File: src/rtl/ts_stream_arbiter_pkg.sv
// Shared constants and FSM encoding for the TS stream arbiter and related QoS schedulers.
package ts_pkg;

    localparam int          TS_PKT_LEN     = 188;
    localparam int          TS_NUM_STREAMS = 4;
    localparam int          TS_DATA_WIDTH  = 8;
    localparam logic [7:0]  TS_SYNC_BYTE   = 8'h47;
    localparam logic [7:0]  TS_LAST_IDX    = 8'(TS_PKT_LEN - 1);

    typedef enum logic {
        IDLE = 1'b0,
        XFER = 1'b1
    } arb_state_t;

endpackage

File: src/rtl/ts_stream_arbiter_if.sv
// Buffer-side and downstream-side signals of the TS stream arbiter, bundled as one interface.
interface ts_stream_arbiter_if;
    import ts_pkg::*;

    logic [TS_NUM_STREAMS-1:0]               pkt_avail;
    logic [TS_NUM_STREAMS*TS_DATA_WIDTH-1:0] byte_in;
    logic [TS_NUM_STREAMS-1:0]               byte_valid;
    logic [TS_NUM_STREAMS-1:0]               rd_en;
    logic                                    out_ready;
    logic [TS_DATA_WIDTH-1:0]                byte_out;
    logic                                    out_valid;
    logic                                    out_sop;
    logic                                    out_eop;
    logic [TS_NUM_STREAMS-1:0]               grant;
    logic [1:0]                              grant_id;
    logic                                    sync_err;

    modport master (
        input  pkt_avail, byte_in, byte_valid, out_ready,
        output rd_en, byte_out, out_valid, out_sop, out_eop, grant, grant_id, sync_err
    );

    modport slave (
        output pkt_avail, byte_in, byte_valid, out_ready,
        input  rd_en, byte_out, out_valid, out_sop, out_eop, grant, grant_id, sync_err
    );

endinterface

File: src/rtl/ts_stream_arbiter_rr_arbiter.sv
// Combinational rotating-priority encoder: picks the first request at or after last+1 (mod 4).
module rr_arbiter (
    input  logic [3:0] req,
    input  logic [1:0] last,
    output logic [3:0] gnt,
    output logic [1:0] gnt_id
);

    logic       found;
    logic [1:0] idx;

    always_comb begin
        gnt    = '0;
        gnt_id = 2'd0;
        found  = 1'b0;
        idx    = 2'd0;
        // Offset 4 wraps back to 'last' itself, so the previous owner is checked last.
        for (int i = 1; i <= 4; i++) begin
            idx = last + 2'(i);
            if (!found && req[idx]) begin
                found       = 1'b1;
                gnt[idx]    = 1'b1;
                gnt_id      = idx;
            end
        end
    end

endmodule

File: src/rtl/ts_stream_arbiter.sv
// Packet-granular round-robin scheduler draining 188-byte TS packets from four FWFT buffers.
// Optional first-byte sync check enabled by defining TS_ARB_SYNC_CHECK_EN.
module ts_stream_arbiter
    import ts_pkg::*;
(
    input  logic                 clk,
    input  logic                 rst,
    ts_stream_arbiter_if.master  bus
);

    arb_state_t state;
    arb_state_t state_next;

    logic [7:0] cnt;
    logic [1:0] last_grant;
    logic [3:0] grant_q;
    logic [1:0] grant_id_q;
    logic [7:0] byte_out_q;
    logic       out_valid_q;
    logic       out_sop_q;
    logic       out_eop_q;

    logic [3:0] rr_gnt;
    logic [1:0] rr_id;
    logic       pop;
    logic       last_byte;
    logic [7:0] head_byte;

    rr_arbiter u_rr (
        .req    (bus.pkt_avail),
        .last   (last_grant),
        .gnt    (rr_gnt),
        .gnt_id (rr_id)
    );

    always_ff @(posedge clk) begin
        if (rst) state <= IDLE;
        else     state <= state_next;
    end

    always_comb begin
        state_next = state;
        case (state)
            IDLE: if (|bus.pkt_avail)    state_next = XFER;
            XFER: if (pop && last_byte)  state_next = IDLE;
            default:                     state_next = IDLE;
        endcase
    end

    // A pop may refill the output register whenever it is empty or being consumed this cycle.
    always_comb begin
        head_byte = bus.byte_in[{grant_id_q, 3'b000} +: 8];
        last_byte = (cnt == TS_LAST_IDX);
        pop       = (state == XFER) && bus.byte_valid[grant_id_q] && (bus.out_ready || !out_valid_q);
        bus.rd_en = pop ? grant_q : 4'b0000;
    end

    always_ff @(posedge clk) begin
        if (rst) begin
            cnt         <= 8'd0;
            last_grant  <= 2'd3;
            grant_q     <= 4'b0000;
            grant_id_q  <= 2'd0;
            byte_out_q  <= 8'h00;
            out_valid_q <= 1'b0;
            out_sop_q   <= 1'b0;
            out_eop_q   <= 1'b0;
        end else begin
            if (state == IDLE && |bus.pkt_avail) begin
                grant_q    <= rr_gnt;
                grant_id_q <= rr_id;
                last_grant <= rr_id;
                cnt        <= 8'd0;
            end
            if (pop) begin
                byte_out_q  <= head_byte;
                out_valid_q <= 1'b1;
                out_sop_q   <= (cnt == 8'd0);
                out_eop_q   <= last_byte;
                if (last_byte) begin
                    cnt        <= 8'd0;
                    grant_q    <= 4'b0000;
                    grant_id_q <= 2'd0;
                end else begin
                    cnt <= cnt + 8'd1;
                end
            end else if (bus.out_ready) begin
                out_valid_q <= 1'b0;
                out_sop_q   <= 1'b0;
                out_eop_q   <= 1'b0;
            end
        end
    end

`ifdef TS_ARB_SYNC_CHECK_EN
    logic sync_err_q;

    always_ff @(posedge clk) begin
        if (rst) sync_err_q <= 1'b0;
        else     sync_err_q <= pop && (cnt == 8'd0) && (head_byte != TS_SYNC_BYTE);
    end

    assign bus.sync_err = sync_err_q;
`else
    assign bus.sync_err = 1'b0;
`endif

    assign bus.byte_out  = byte_out_q;
    assign bus.out_valid = out_valid_q;
    assign bus.out_sop   = out_sop_q;
    assign bus.out_eop   = out_eop_q;
    assign bus.grant     = grant_q;
    assign bus.grant_id  = grant_id_q;

endmodule

File: src/flat_wrapper.sv
// flat-port wrapper written by rule: the top's interface ports become plain ports
module ts_stream_arbiter_flat import ts_pkg::*;
  (clk, rst, bus_pkt_avail, bus_byte_in, bus_byte_valid, bus_out_ready, bus_rd_en, bus_byte_out, bus_out_valid, bus_out_sop, bus_out_eop, bus_grant, bus_grant_id, bus_sync_err);
  ts_stream_arbiter_if bus_i ();
  input  logic clk;
  input  logic rst;
  input wire logic [$bits(bus_i.pkt_avail)-1:0] bus_pkt_avail;
  input wire logic [$bits(bus_i.byte_in)-1:0] bus_byte_in;
  input wire logic [$bits(bus_i.byte_valid)-1:0] bus_byte_valid;
  input wire logic [$bits(bus_i.out_ready)-1:0] bus_out_ready;
  output wire logic [$bits(bus_i.rd_en)-1:0] bus_rd_en;
  output wire logic [$bits(bus_i.byte_out)-1:0] bus_byte_out;
  output wire logic [$bits(bus_i.out_valid)-1:0] bus_out_valid;
  output wire logic [$bits(bus_i.out_sop)-1:0] bus_out_sop;
  output wire logic [$bits(bus_i.out_eop)-1:0] bus_out_eop;
  output wire logic [$bits(bus_i.grant)-1:0] bus_grant;
  output wire logic [$bits(bus_i.grant_id)-1:0] bus_grant_id;
  output wire logic [$bits(bus_i.sync_err)-1:0] bus_sync_err;
  assign bus_i.pkt_avail = bus_pkt_avail;
  assign bus_i.byte_in = bus_byte_in;
  assign bus_i.byte_valid = bus_byte_valid;
  assign bus_i.out_ready = bus_out_ready;
  assign bus_rd_en = bus_i.rd_en;
  assign bus_byte_out = bus_i.byte_out;
  assign bus_out_valid = bus_i.out_valid;
  assign bus_out_sop = bus_i.out_sop;
  assign bus_out_eop = bus_i.out_eop;
  assign bus_grant = bus_i.grant;
  assign bus_grant_id = bus_i.grant_id;
  assign bus_sync_err = bus_i.sync_err;
  ts_stream_arbiter u_core (.clk(clk), .rst(rst), .bus(bus_i));
endmodule
File: config.mk
export PLATFORM = ihp-sg13g2
export DESIGN_NAME = ts_stream_arbiter_flat
export DESIGN_NICKNAME = d
export VERILOG_FILES = /design/src/rtl/ts_stream_arbiter_pkg.sv /design/src/rtl/ts_stream_arbiter_if.sv /design/src/rtl/ts_stream_arbiter_rr_arbiter.sv /design/src/rtl/ts_stream_arbiter.sv /design/src/flat_wrapper.sv
export SDC_FILE = /design/constraint.sdc
export NUM_CORES = 1
export LEC_CHECK = 0
export BUFFER_PORTS_ARGS = -buffer_cell sg13g2_buf_2
export CAP_MARGIN = 20
export CORE_UTILIZATION = 40
export DETAILED_ROUTE_END_ITERATION = 8
export PLACE_DENSITY = 0.65
export SYNTH_ARGS = -nofsm -noshare
export SYNTH_HDL_FRONTEND = slang
export SYNTH_SLANG_ARGS = --single-unit
File: constraint.sdc
create_clock -name clk -period 1.6 [get_ports clk]
set_input_delay 0.16 -clock clk [delete_from_list [all_inputs] [get_ports clk]]
set_output_delay 0.16 -clock clk [all_outputs]
set_load 0.03 [all_outputs]
After elaboration in Yosys (flattened, before gate mapping):

Cells that the tools add are included.

* flip-flop bits (word level): 28
* bits of input ports: 43
* output and inout port bits: 22
* logic and storage cells: 94

* add/sub/neg operators: 4
* order comparisons: 9
* equal/unequal tests: 1
* shift-type cells: 1
* multiplexer cells: 46
* bitwise gates (word level): 4
* reduce and logical (&&, ||, !) cells: 20

Operator list (count)
* $mux W4: 8
* $shiftx A32 B6 Y8: 1
* $mux W8: 3
* $mux W1: 18
* $lt A2 B3 Y1 const B: 5
* $mux W2: 7
* $or A4 B4 Y4: 3
* $logic_and A1 B1 Y1: 11
* $bmux W1 S2: 5
* $add A8 B1 Y8 const B: 1
* $demux W1 S2: 4
* $eq A8 B8 Y1 const B: 1
* $ge A2 B1 Y1 const B: 4
* $logic_not A8 Y1: 1
* $add A2 B2 Y2 const B: 2
* $logic_not A1 Y1: 4
* $reduce_bool A2 Y1: 2
* $reduce_or A4 Y1: 1
* $add A2 B1 Y2 const B: 1
* $pmux W1 S2: 1
* $logic_or A1 B1 Y1: 1
* $not A1 Y1: 1

Depth between registers and ports, before layout:

Gate-level depths: netlist (run 1).

* depth after elaboration: 16
* depth in mapped cells: 7
* mapped depth without buffers: 5

By module:

A second synthesis (run 1) with hierarchy kept.

* cells, all modules: 216
* area total of the unflattened synthesis: 3391.1 sq um

Modules (own cells, without submodules)
* ts_stream_arbiter: times used 1, cells an instance 179, area an instance 3060.9 sq um, sequential area each 1371.7 sq um
* rr_arbiter: times used 1, cells an instance 37, area an instance 330.2 sq um, sequential area each 0.0 sq um

Worst setup path after synthesis (run 1):

Ideal clock, no wire load.

* kind: register to output
* start point: register u_core.grant_id_q[1] (netlist: u_core.bus.grant_id[1])
* end point: output bus_rd_en[0]
* arrival: 1.083 ns
* data required time: 1.440 ns
* setup slack: 0.357 ns
* stages on the path, launching flop included: 7
* buffers on the path: 3
* path through: dfrbpq_1 > buf_16 > mux4_1 > and3_1 > buf_8 > buf_2 > and2_1

* cells in the longest elaborated chain, start to end: 5

Ends and longest elaborated chain
* from (decl): RTL line ts_stream_arbiter.sv:17 `logic [1:0] grant_id_q;`
* from (signal assigned): RTL line ts_stream_arbiter.sv:71 `grant_id_q <= rr_id;`
* $bmux W1 S2: RTL line ts_stream_arbiter.sv:54 `pop = (state == XFER) && bus.byte_valid[grant_id_q] && (bus.out_ready || !out_valid_q);`
* $mux W1 (implied by the code): RTL line ts_stream_arbiter.sv:54
* $logic_and A1 B1 Y1 (2 in a row): RTL line ts_stream_arbiter.sv:54
* $mux W4: RTL line ts_stream_arbiter.sv:55 `bus.rd_en = pop ? grant_q : 4'b0000;`
* to (decl): RTL line flat_wrapper.sv:11 `output wire logic [$bits(bus_i.rd_en)-1:0] bus_rd_en;`

No other way between the ends. The select of a mux whose other input is x is not followed.

Final worst setup path (run 1):

* start point: register u_core.grant_id_q[1] (netlist: u_core.bus.grant_id[1])
* end point: output bus_rd_en[3]

The elaborated chain is that of the path after synthesis.

==> summary.txt, run 1 <==
Status
  – Status: finished, final reports clean

Power
  – Logic gate share of total power: 0.184
  – Power density cells: 400.1 nW/um2
  – Clk pwr share: 0.166
  – Net Switching: 319.3 uW
  – Leak pwr: ~0.25 uW
  – Worst VDD drop: 0.003889 V
  – Pint: 1243 uW
  – Tot Pwr: 1563 uW
  – Flop pwr share: 0.650
  – Sw frac: 0.2043

Run
  – Max-cap violations: 0

Synth
  – Synthesized area: about 3200 um2
  – Cells after Synth: 191
  – Most instantiated cells after synthesis: a21oi_1 (35), dfrbpq_1 (28), nand2_1 (25)
  – Flops & latches, synth: 28
  – Sequential-to-total area share from yosys stat: 0.4352
  – Post-synth top area cell: dfrbpq_1
  – Top FF cell, synth: dfrbpq_1
  – Share of the synthesized area in the top cell type: 0.4352
  – Yosys warns: 1
  – Area contributors post-synth: dfrbpq_1 (44%), mux4_1 (11%), a21oi_1 (10%), nand2_1 (5.8%), nor2_1 (3.9%)
  – Netlist cell types: 33
  – Most frequent cell after synthesis: a21oi_1
  – Syn Area/Cell: 16.50 um2

Floorplanning
  – Die ar.: 15320 um2
  – I/O Pins: 65
  – Die Height: 123.8 um
  – Rows: 23
  – TAP cells: 0
  – CORE AREA: 7679 um2
  – Die X-Extent: 123.8 um
  – Starting density of the core: 0.4104

Worst setup path
  – Type of origin of the critical path: flip-flop
  – Critical path arrival: 1.15 ns
  – Crit path kind: flip-flop to output port
  – Worst Setup End Kind: output port
  – Crit Path Max Fanout: 8
  – Data required time at the worst endpoint: about 1.4 ns

Timing
  – Fin Setup TNS: 0 ns
  – Number of max-fanout violations in the final report: 0
  – Fin crit period: ~1.3 ns
  – Final Skew: roughly 0.0056 ns
  – PnR worst setup slack: 0.2918 ns
  – Max Transition Viols Final: 0
  – Setup-failing EPs final: 0
  – Worst slew pin tran: between 0.3 and 0.4 ns
  – Max-slew headroom: 0.8644
  – Max Clk Rate: 0.7644 GHz
  – Period utilization: 0.8176
  – RSZ-0062 raised after global routing: no
  – Hold violation count in the final report: 0

Clock network
  – Htree depth: 2
  – CTS max path bufs: 2
  – TritonCTS Sinks: 28
  – Clk slew on worst S/H paths: 0.05 ns
  – Post-CTS resize count: 0
  – Worst skew pair latency: 0.19 ns
  – CTS tree: built
  – Num CTS Buffers: 5
  – Root Buffer: buf_4
  – Hold_buf cts: 0
  – Post CTS Setup Buffer Count: 0

Drt
  – Antenna-violating nets left: 0
  – Pre-antenna DRT Iters: 4
  – # DRC: 0
  – 1st-iter DRT viols: 101
  – DR vias/cell: 5.584
  – Via count: 1597
  – Final wirelength: 6.479 mm
  – Routed len/inst: roughly 23 um

Global routing
  – First-pass GRT wire length: 10.43 mm
  – Global Route Usage Sum: 0.05933
  – Antenna violations before repair: 0
  – Vias in the first global route: 1695
  – Overflow after GRT: 0
  – Pin count of the biggest net entering global routing: 9

Final layout
  – Area grow syn2layout: 23.95%
  – Nets: 331
  – Diodes inserted: 0
  – Fin util: 0.5087
  – Share of cells above drive strength 1: 0.2517

Placement
  – Port bufs: 63
  – Placer Congestion: 0.5430
  – Setup slack at placement: 0.3264 ns
  – Dpl hpwl: ~5.4 mm

Min path
  – Worst min-delay path class: primary input to flip-flop
==> layout by cell type (no fill, tap or decap) <==
master    synthesis  final
and4_1            1      1
nor4_1            4      4
a22oi_1           2      2
nand3_1           4      4
inv_1             5      5
o21ai_1          13     13
nand3b_1          5      5
nand2_1          25     25
and2_1            7      7
nor2_1           17     17
and3_1            1      1
tielo             1      1
or3_1             1      1
or4_1             1      1
tiehi             1     28
a21oi_2           1      1
nor3_1            4      4
nand2b_1          2      2
nor2_2            1      1
or2_1             1      1
nand4_1           3      3
buf_2             4     63
a21oi_1          35     35
dfrbpq_1         28     28
nand2_2           2      2
mux4_1            9      9
buf_1             5     13
buf_4             1      5
nor2b_1           1      1
a21o_1            2      2
a221oi_1          1      1
==> final timing paths <==
path,from,end,slack [ns],cells after the start
max,u_core.bus.grant_id[1],bus_rd_en[3],0.29,4
min,bus_pkt_avail[2],u_core.bus.grant[2],0.18,3
max reg2reg,u_core.bus.grant_id[1],u_core.cnt[2],0.31,6
min reg2reg,u_core.bus.byte_out[2],u_core.bus.byte_out[2],0.30,2
==> cell families (layout without fill, tap and decap cells) <==
logic type,after synthesis,after routing,synth area share
muxes,9,9,0.1088
buffers and inverters,18,86,0.06563
other,2,29,0.004606
and+or+nand+nor,80,80,0.2234
DFF,28,28,0.4352
AOI/OAI and AO/OA,54,54,0.1623
==> cell type report <==
type,instances,area [um2]
clock buffers,5,72.58
fillers,473,3772
inverters,5,27.22
multi-input cells,143,1559
flip-flops and latches,28,1372
tie cells,29,210.5
repair buffers,76,665.9
==> flip-flops by register name, summed over array words and instances (netlist names) <==
| register | flops |
|---|---|
| u_core.bus.out_eop | 1 |
| u_core.bus.grant | 4 |
| u_core.bus.out_sop | 1 |
| u_core.bus.grant_id | 2 |
| u_core.cnt | 8 |
| u_core.bus.byte_out | 8 |
| u_core.state | 1 |
| u_core.bus.out_valid | 1 |
| u_core.last_grant | 2 |
==> metal layers <==
metal / wire [um] / global-route usage / vias up
Metal1: - / - / 873
Metal2: 3720 / 0.1621 / 695
Metal3: 2608 / 0.08463 / 29
Metal4: 149 / 0.001230 / 0
Metal5: 0 / 0 / -
==> metrics by stage <==
stage	area (um2)	hold WS, ns	instances
3_3_place_gp	3834	0.2861	281
6_report	3906	0.1824	286
2_1_floorplan	3348	0.2679	218
3_5_place_dp	3834	0.2896	281
4_1_cts	3906	0.1779	286
5_1_grt	3906	0.1793	286
==> power by group through the flow <==
stage	clock [uW]	sequential (uW)	combinational (uW)
after floorplan	0	1050	195
after global placement	0	1030	286
after detailed placement	0	1030	287
after CTS	269	1020	288
after global routing	292	1020	316
final	259	1020	287
==> worst max-delay path, cell delays in order, from the launching register on <==
cell and delay (ns):
dfrbpq_1 0.24, mux4_1 0.24, and3_1 0.23, and2_1 0.13, buf_2 0.11
(Power assumes the default switching activity.)
==> run 2: changes to the inputs <==
- PLACE_DENSITY: 0.65 -> 0.68
- clock period: 1.6 -> 1.18 ns (I/O delays scaled with it)
==> run 2 against run 1 <==
  * Clock power up 50%
  * Critical path depth rose by 3
  * Core utilization grew 3.4 points
  * Total power is 41% higher
  * Sequential share of layout area shrank 2.1 points
  * Cell count up 7.0%
  * First-iteration DRC count is 27% higher
  * Clock skew decreased by 0.0027 ns
  * Via count up 5.6%
  * Critical path type is now flip-flop to flip-flop
  * Largest cell class unchanged
  * Largest power group unchanged
  * Highest routed layer unchanged
==> summary.txt, run 2 (synthesis results as in run 1) <==
Status
  – Status: finished, final reports clean

Power
  – Flop pwr share: 0.623
  – Tot Pwr: 2203 uW
  – Sw frac: 0.2064
  – Worst VDD drop: 0.005001 V
  – Power density cells: 529.0 nW/um2
  – Pint: 1748 uW
  – Leak pwr: about 0.24 uW
  – Net Switching: 454.8 uW
  – Clk pwr share: 0.176
  – Logic gate share of total power: 0.201

Global routing
  – Antenna violations before repair: 0
  – Global Route Usage Sum: 0.06177
  – Pin count of the biggest net entering global routing: 9
  – First-pass GRT wire length: around 11 mm
  – Vias in the first global route: approximately 1800
  – Overflow after GRT: 0

Drt
  – Final wirelength: 6.826 mm
  – DR vias/cell: roughly 5.5
  – Routed len/inst: 22.31 um
  – Pre-antenna DRT Iters: 4
  – Antenna-violating nets left: 0
  – # DRC: 0
  – Via count: roughly 1700
  – 1st-iter DRT viols: 128

Floorplanning
  – I/O Pins: 65
  – Die Height: between 100 and 150 um
  – Rows: 23
  – Die X-Extent: 123.8 um
  – Die ar.: 15320 um2
  – Starting density of the core: 0.4104
  – TAP cells: 0
  – CORE AREA: 7679 um2

Placement
  – Placer Congestion: between 0.4 and 0.5
  – Dpl hpwl: 5.633 mm
  – Number of instances in the placed design: 292
  – Port bufs: 63
  – Post-DP Area: 3952 um2

Clock network
  – Clk slew on worst S/H paths: 0.05 ns
  – Num CTS Buffers: 5
  – TritonCTS Sinks: 28
  – Root Buffer: buf_4
  – Worst skew pair latency: 0.20 ns
  – Htree depth: 2
  – CTS max path bufs: 2
  – CTS tree: built

Final layout
  – Post-layout instance area: 4164 um2
  – # fillers: 456
  – Share of cells above drive strength 1: 0.2582
  – Sequential cell area: between 1000 and 1500 um2
  – Commonest non-fill, non-tap cell in the layout: buf_2
  – Diodes inserted: 0
  – Area grow syn2layout: 32.12%
  – Nets: 348
  – Area occupied by multi-input gates: about 1600 um2
  – Fin cells: between 300 and 400
  – Most frequent cells in the layout: buf_2 (61), a21oi_1 (35), buf_1 (28), tiehi (28), dfrbpq_1 (27)

Timing
  – Max Clk Rate: 0.8661 GHz
  – RSZ-0062 raised after global routing: yes
  – Max Transition Viols Final: 0
  – Hold violation count in the final report: 0
  – Final Skew: between 0.002 and 0.003 ns
  – Setup-failing EPs final: 0
  – Fin Setup TNS: 0 ns
  – Period utilization: 0.9785
  – Max-slew headroom: 0.8790
  – Number of max-fanout violations in the final report: 0
  – WHS: approximately 0.12 ns
  – Fin crit period: 1.155 ns
  – Worst slew pin tran: 0.3035 ns

Run
  – Max-cap violations: 0

Worst setup path
  – Crit Path Max Fanout: 8
  – Crit path kind: flip-flop to flip-flop
  – Critical path arrival: 1.23 ns
  – Worst Setup End Kind: flip-flop
  – Type of origin of the critical path: flip-flop
  – Data required time at the worst endpoint: approximately 1.3 ns

Min path
  – Worst min-delay path class: primary input to flip-flop
[run 2: cell types whose count changed in the layout (fill, tap and decap cells not counted), sizes merged]
| cell | previous run | this run |
|---|---|---|
| buf | 81 | 101 |
[run 2: worst max-delay path, cell delays in order, from the launching register on]
cell and delay (ns):
dfrbpq_2 0.20, mux4_1 0.23, and3_2 0.12, buf_2 0.10
nor2_2 0.16, buf_1 0.11, a21oi_1 0.03, a21oi_1 0.07
[run 2: final timing paths]
check / start / depth (start not counted) / slack, ns / to
worst min-delay path: rst / 2 / 0.12 / u_core.bus.byte_out[2]
worst min register to register: u_core.bus.byte_out[0] / 2 / 0.30 / u_core.bus.byte_out[0]
worst max register to register: u_core.bus.grant_id[1] / 7 / 0.03 / u_core.cnt[6]
worst max-delay path: u_core.bus.grant_id[1] / 7 / 0.03 / u_core.cnt[6]
[run 2: final cells by class]
type / count / area share
tie cells: 29 / 0.05054
clock buffers: 8 / 0.02266
flip-flops and latches: 28 / 0.3298
repair buffers: 93 / 0.2161
multi-input cells: 143 / 0.3743
inverters: 5 / 0.006536
[run 2: power by group through the flow]
stage | clock network [uW] | registers (uW) | logic, uW
finish | 388 | 1370 | 443
global route | 434 | 1380 | 485
CTS | 405 | 1370 | 435
detailed placement | 0 | 1390 | 422
global placement | 0 | 1390 | 418
floorplan | 0 | 1420 | 264
[run 2: what timing repair did]
action	in CTS	in global routing
endpoints found under the setup margin	4	7
gates resized for setup	6	6
setup buffers	2	4
hold buffers	0	0
pin swaps	0	3
[run 2: metal layers]
layer / wire [um] / up-vias / track usage
Metal1: - / 914 / -
Metal2: 3919 / 742 / 0.1676
Metal3: 2766 / 30 / 0.08989
Metal4: 141 / 0 / 0
Metal5: 0 / - / 0
[run 2: metrics by stage]
stage	utilization	setup slack, ns
after floorplan	-	0.03526
after global placement	0.5147	0.1043
after detailed placement	0.5147	0.07411
after CTS	0.5324	0.01006
after global routing	0.5423	-0.02464
final	0.5423	0.02534
==> run 3: changes to the inputs <==
- CTS_CLUSTER_SIZE: not set -> 7
- PLACE_DENSITY: 0.68 -> 0.65
- clock period: 1.18 -> 1.4 ns (I/O delays scaled with it)
==> run 3 against run 2 <==
  * Critical path depth shrank 2
  * Worst setup slack better by 0.066 ns
  * Cell count fell by 5.6%
  * Wire length decreased by 4.4%
  * Core utilization shrank 3.0 points
  * Die area is the same
  * Clock-buffer cell count shrank 3
  * Total power is 19% lower
  * Critical endpoint is now bus_rd_en[1]
  * Largest cell class unchanged
  * Highest routed layer unchanged
==> summary.txt, run 3 (synthesis results as in run 1) <==
Drt
  – 1st-iter DRT viols: ~110
  – Pre-antenna DRT Iters: 4
  – Via count: 1592
  – WL Metal3: between 2 and 3 mm
  – Routed len/inst: ~23 um
  – Antenna-violating nets left: 0
  – # DRC: 0
  – DR vias/cell: between 5 and 6
  – Metal4 routed WL: roughly 160 um
  – Metal2 wire length: 3.726 mm
  – Final wirelength: 6.527 mm

Worst setup path
  – Critical path arrival: 1.17 ns
  – Worst setup path endpoint: bus_rd_en[1]
  – Worst-path cell chain: mux4_1 > and3_1 > buf_4 > and2_1 > buf_2
  – R2R Path Start: u_core.bus.grant_id[1]
  – Register-to-Register Path Depth: 6
  – Type of origin of the critical path: flip-flop
  – Slowest cell on the critical path: dfrbpq_1
  – Data required time at the worst endpoint: between 1 and 1.5 ns
  – Critical Path Max Stage Delay: 0.24 ns
  – Buf/Inv on CP: 2
  – Reg2reg setup slack: approximately 0.2 ns
  – Critical path origin: u_core.bus.grant_id[1]
  – Crit path kind: flip-flop to output port
  – FF-to-FF End: u_core.bus.grant_id[0]
  – Critical path depth: 5
  – Family with the most delay on the worst path: simple AND/OR/NAND/NOR gates
  – Worst Setup End Kind: output port
  – Crit Path Max Fanout: 8

Global routing
  – Grt Metal4 use: 0.001538
  – Metal2 usage: 0.1685
  – Overflow after GRT: 0
  – Pin count of the biggest net entering global routing: 9
  – Global Route Usage Sum: 0.06078
  – GR Layer Usage Metal3: 0.08463
  – First-pass GRT wire length: 10.55 mm
  – Global route hottest layer: Metal2
  – Antenna violations before repair: 0
  – Vias in the first global route: 1669

Placement
  – Placer Congestion: 0.5265
  – Number of instances in the placed design: 284
  – Dpl hpwl: 5.421 mm
  – Post-DP Area: a little under 4000 um2
  – Port bufs: 63

Timing
  – Setup-failing EPs final: 0
  – Final Skew: 0.004172 ns
  – Fin crit period: roughly 1.3 ns
  – Period utilization: 0.9344
  – RSZ-0062 raised after global routing: no
  – Max Transition Viols Final: 0
  – Max Clk Rate: 0.7644 GHz
  – Hold violation count in the final report: 0
  – Fin Setup TNS: 0 ns
  – Worst slew pin tran: 0.2663 ns
  – Max-slew headroom: 0.8938
  – Number of max-fanout violations in the final report: 0

Final layout
  – Post-layout instance area: 3935 um2
  – Area occupied by multi-input gates: 1559 um2
  – # fillers: 462
  – Most frequent cells in the layout: buf_2 (63), a21oi_1 (35), dfrbpq_1 (28), tiehi (28), nand2_1 (25)
  – Share of cells above drive strength 1: 0.2526
  – Commonest non-fill, non-tap cell in the layout: buf_2
  – Area grow syn2layout: 24.87%
  – Nets: 334
  – Diodes inserted: 0
  – Sequential cell area: 1372 um2
  – Fin cells: 289

Power
  – Worst VDD drop: about 0.0043 V
  – Power density cells: 454.8 nW/um2
  – Leak pwr: 0.2507 uW
  – Tot Pwr: 1790 uW

Floorplanning
  – TAP cells: 0
  – Die X-Extent: around 120 um
  – Starting density of the core: 0.4104
  – Die ar.: between 15000 and 20000 um2
  – Die Height: 123.8 um
  – I/O Pins: 65
  – Rows: 23
  – CORE AREA: 7679 um2

Clock network
  – TritonCTS Sinks: 28
  – Worst skew pair latency: ~0.20 ns
  – Root Buffer: buf_4
  – Clk slew on worst S/H paths: 0.05 ns
  – CTS tree: built
  – Hold_buf cts: 0
  – CTS max path bufs: 2
  – Htree depth: 2
  – Post CTS Setup Buffer Count: 0
  – Num CTS Buffers: 5

Min path
  – Hold path start: rst
  – Hold Path Stages: 2
  – Worst min-delay path class: primary input to flip-flop

Status
  – Status: finished, final reports clean

Run
  – Max-cap violations: 0
## run 3: layout make-up
class / count / area share
inverter: 5 / 0.006916
sequential: 28 / 0.3485
tie: 29 / 0.05348
clock buffer: 5 / 0.01844
multi-input combinational: 143 / 0.3960
timing repair buffer: 79 / 0.1766
## run 3: routing by layer
metal | vias up | part of all wire
Metal2 | 680 | 0.57
Metal1 | 878 | -
Metal4 | 0 | 0.024
Metal3 | 34 | 0.40
Metal5 | - | 0
## run 3: stage by stage
| stage | setup slack, ns | hold WS (ns) | util |
|---|---|---|---|
| 2_1_floorplan | 0.1767 | 0.2479 | - |
| 3_3_place_gp | 0.2265 | 0.2867 | 0.5021 |
| 3_5_place_dp | 0.2001 | 0.2901 | 0.5021 |
| 4_1_cts | 0.05219 | 0.1294 | 0.5118 |
| 5_1_grt | 0.007843 | 0.1257 | 0.5125 |
| 6_report | 0.09184 | 0.1314 | 0.5125 |
## run 3: timing repair
item                       4_1_cts  5_1_grt
setup endpoints to repair        4        4
gates resized for setup          1        1
gates cloned                     0        0
## run 3: how the worst min path moves through the flow
stage                        endpoint  slack [ns]
2_1_floorplan     u_core.bus.grant[2]        0.25
3_3_place_gp   u_core.bus.byte_out[7]        0.29
3_5_place_dp   u_core.bus.byte_out[6]        0.29
4_1_cts        u_core.bus.byte_out[4]        0.13
5_1_grt        u_core.bus.byte_out[4]        0.13
6_report       u_core.bus.byte_out[2]        0.13
## run 3: report_power, final
group          internal, uW  switching (uW)
registers              1130            26.3
logic                   160             177
clock network           132             161
total                  1430             364
## run 3: worst reg2reg max path, stage delays in order (launching register included)
cell and delay [ns]:
dfrbpq_1 0.26, mux4_1 0.27, and3_1 0.12, buf_1 0.14
nand2_2 0.08, nand2_2 0.10, nor3_1 0.11
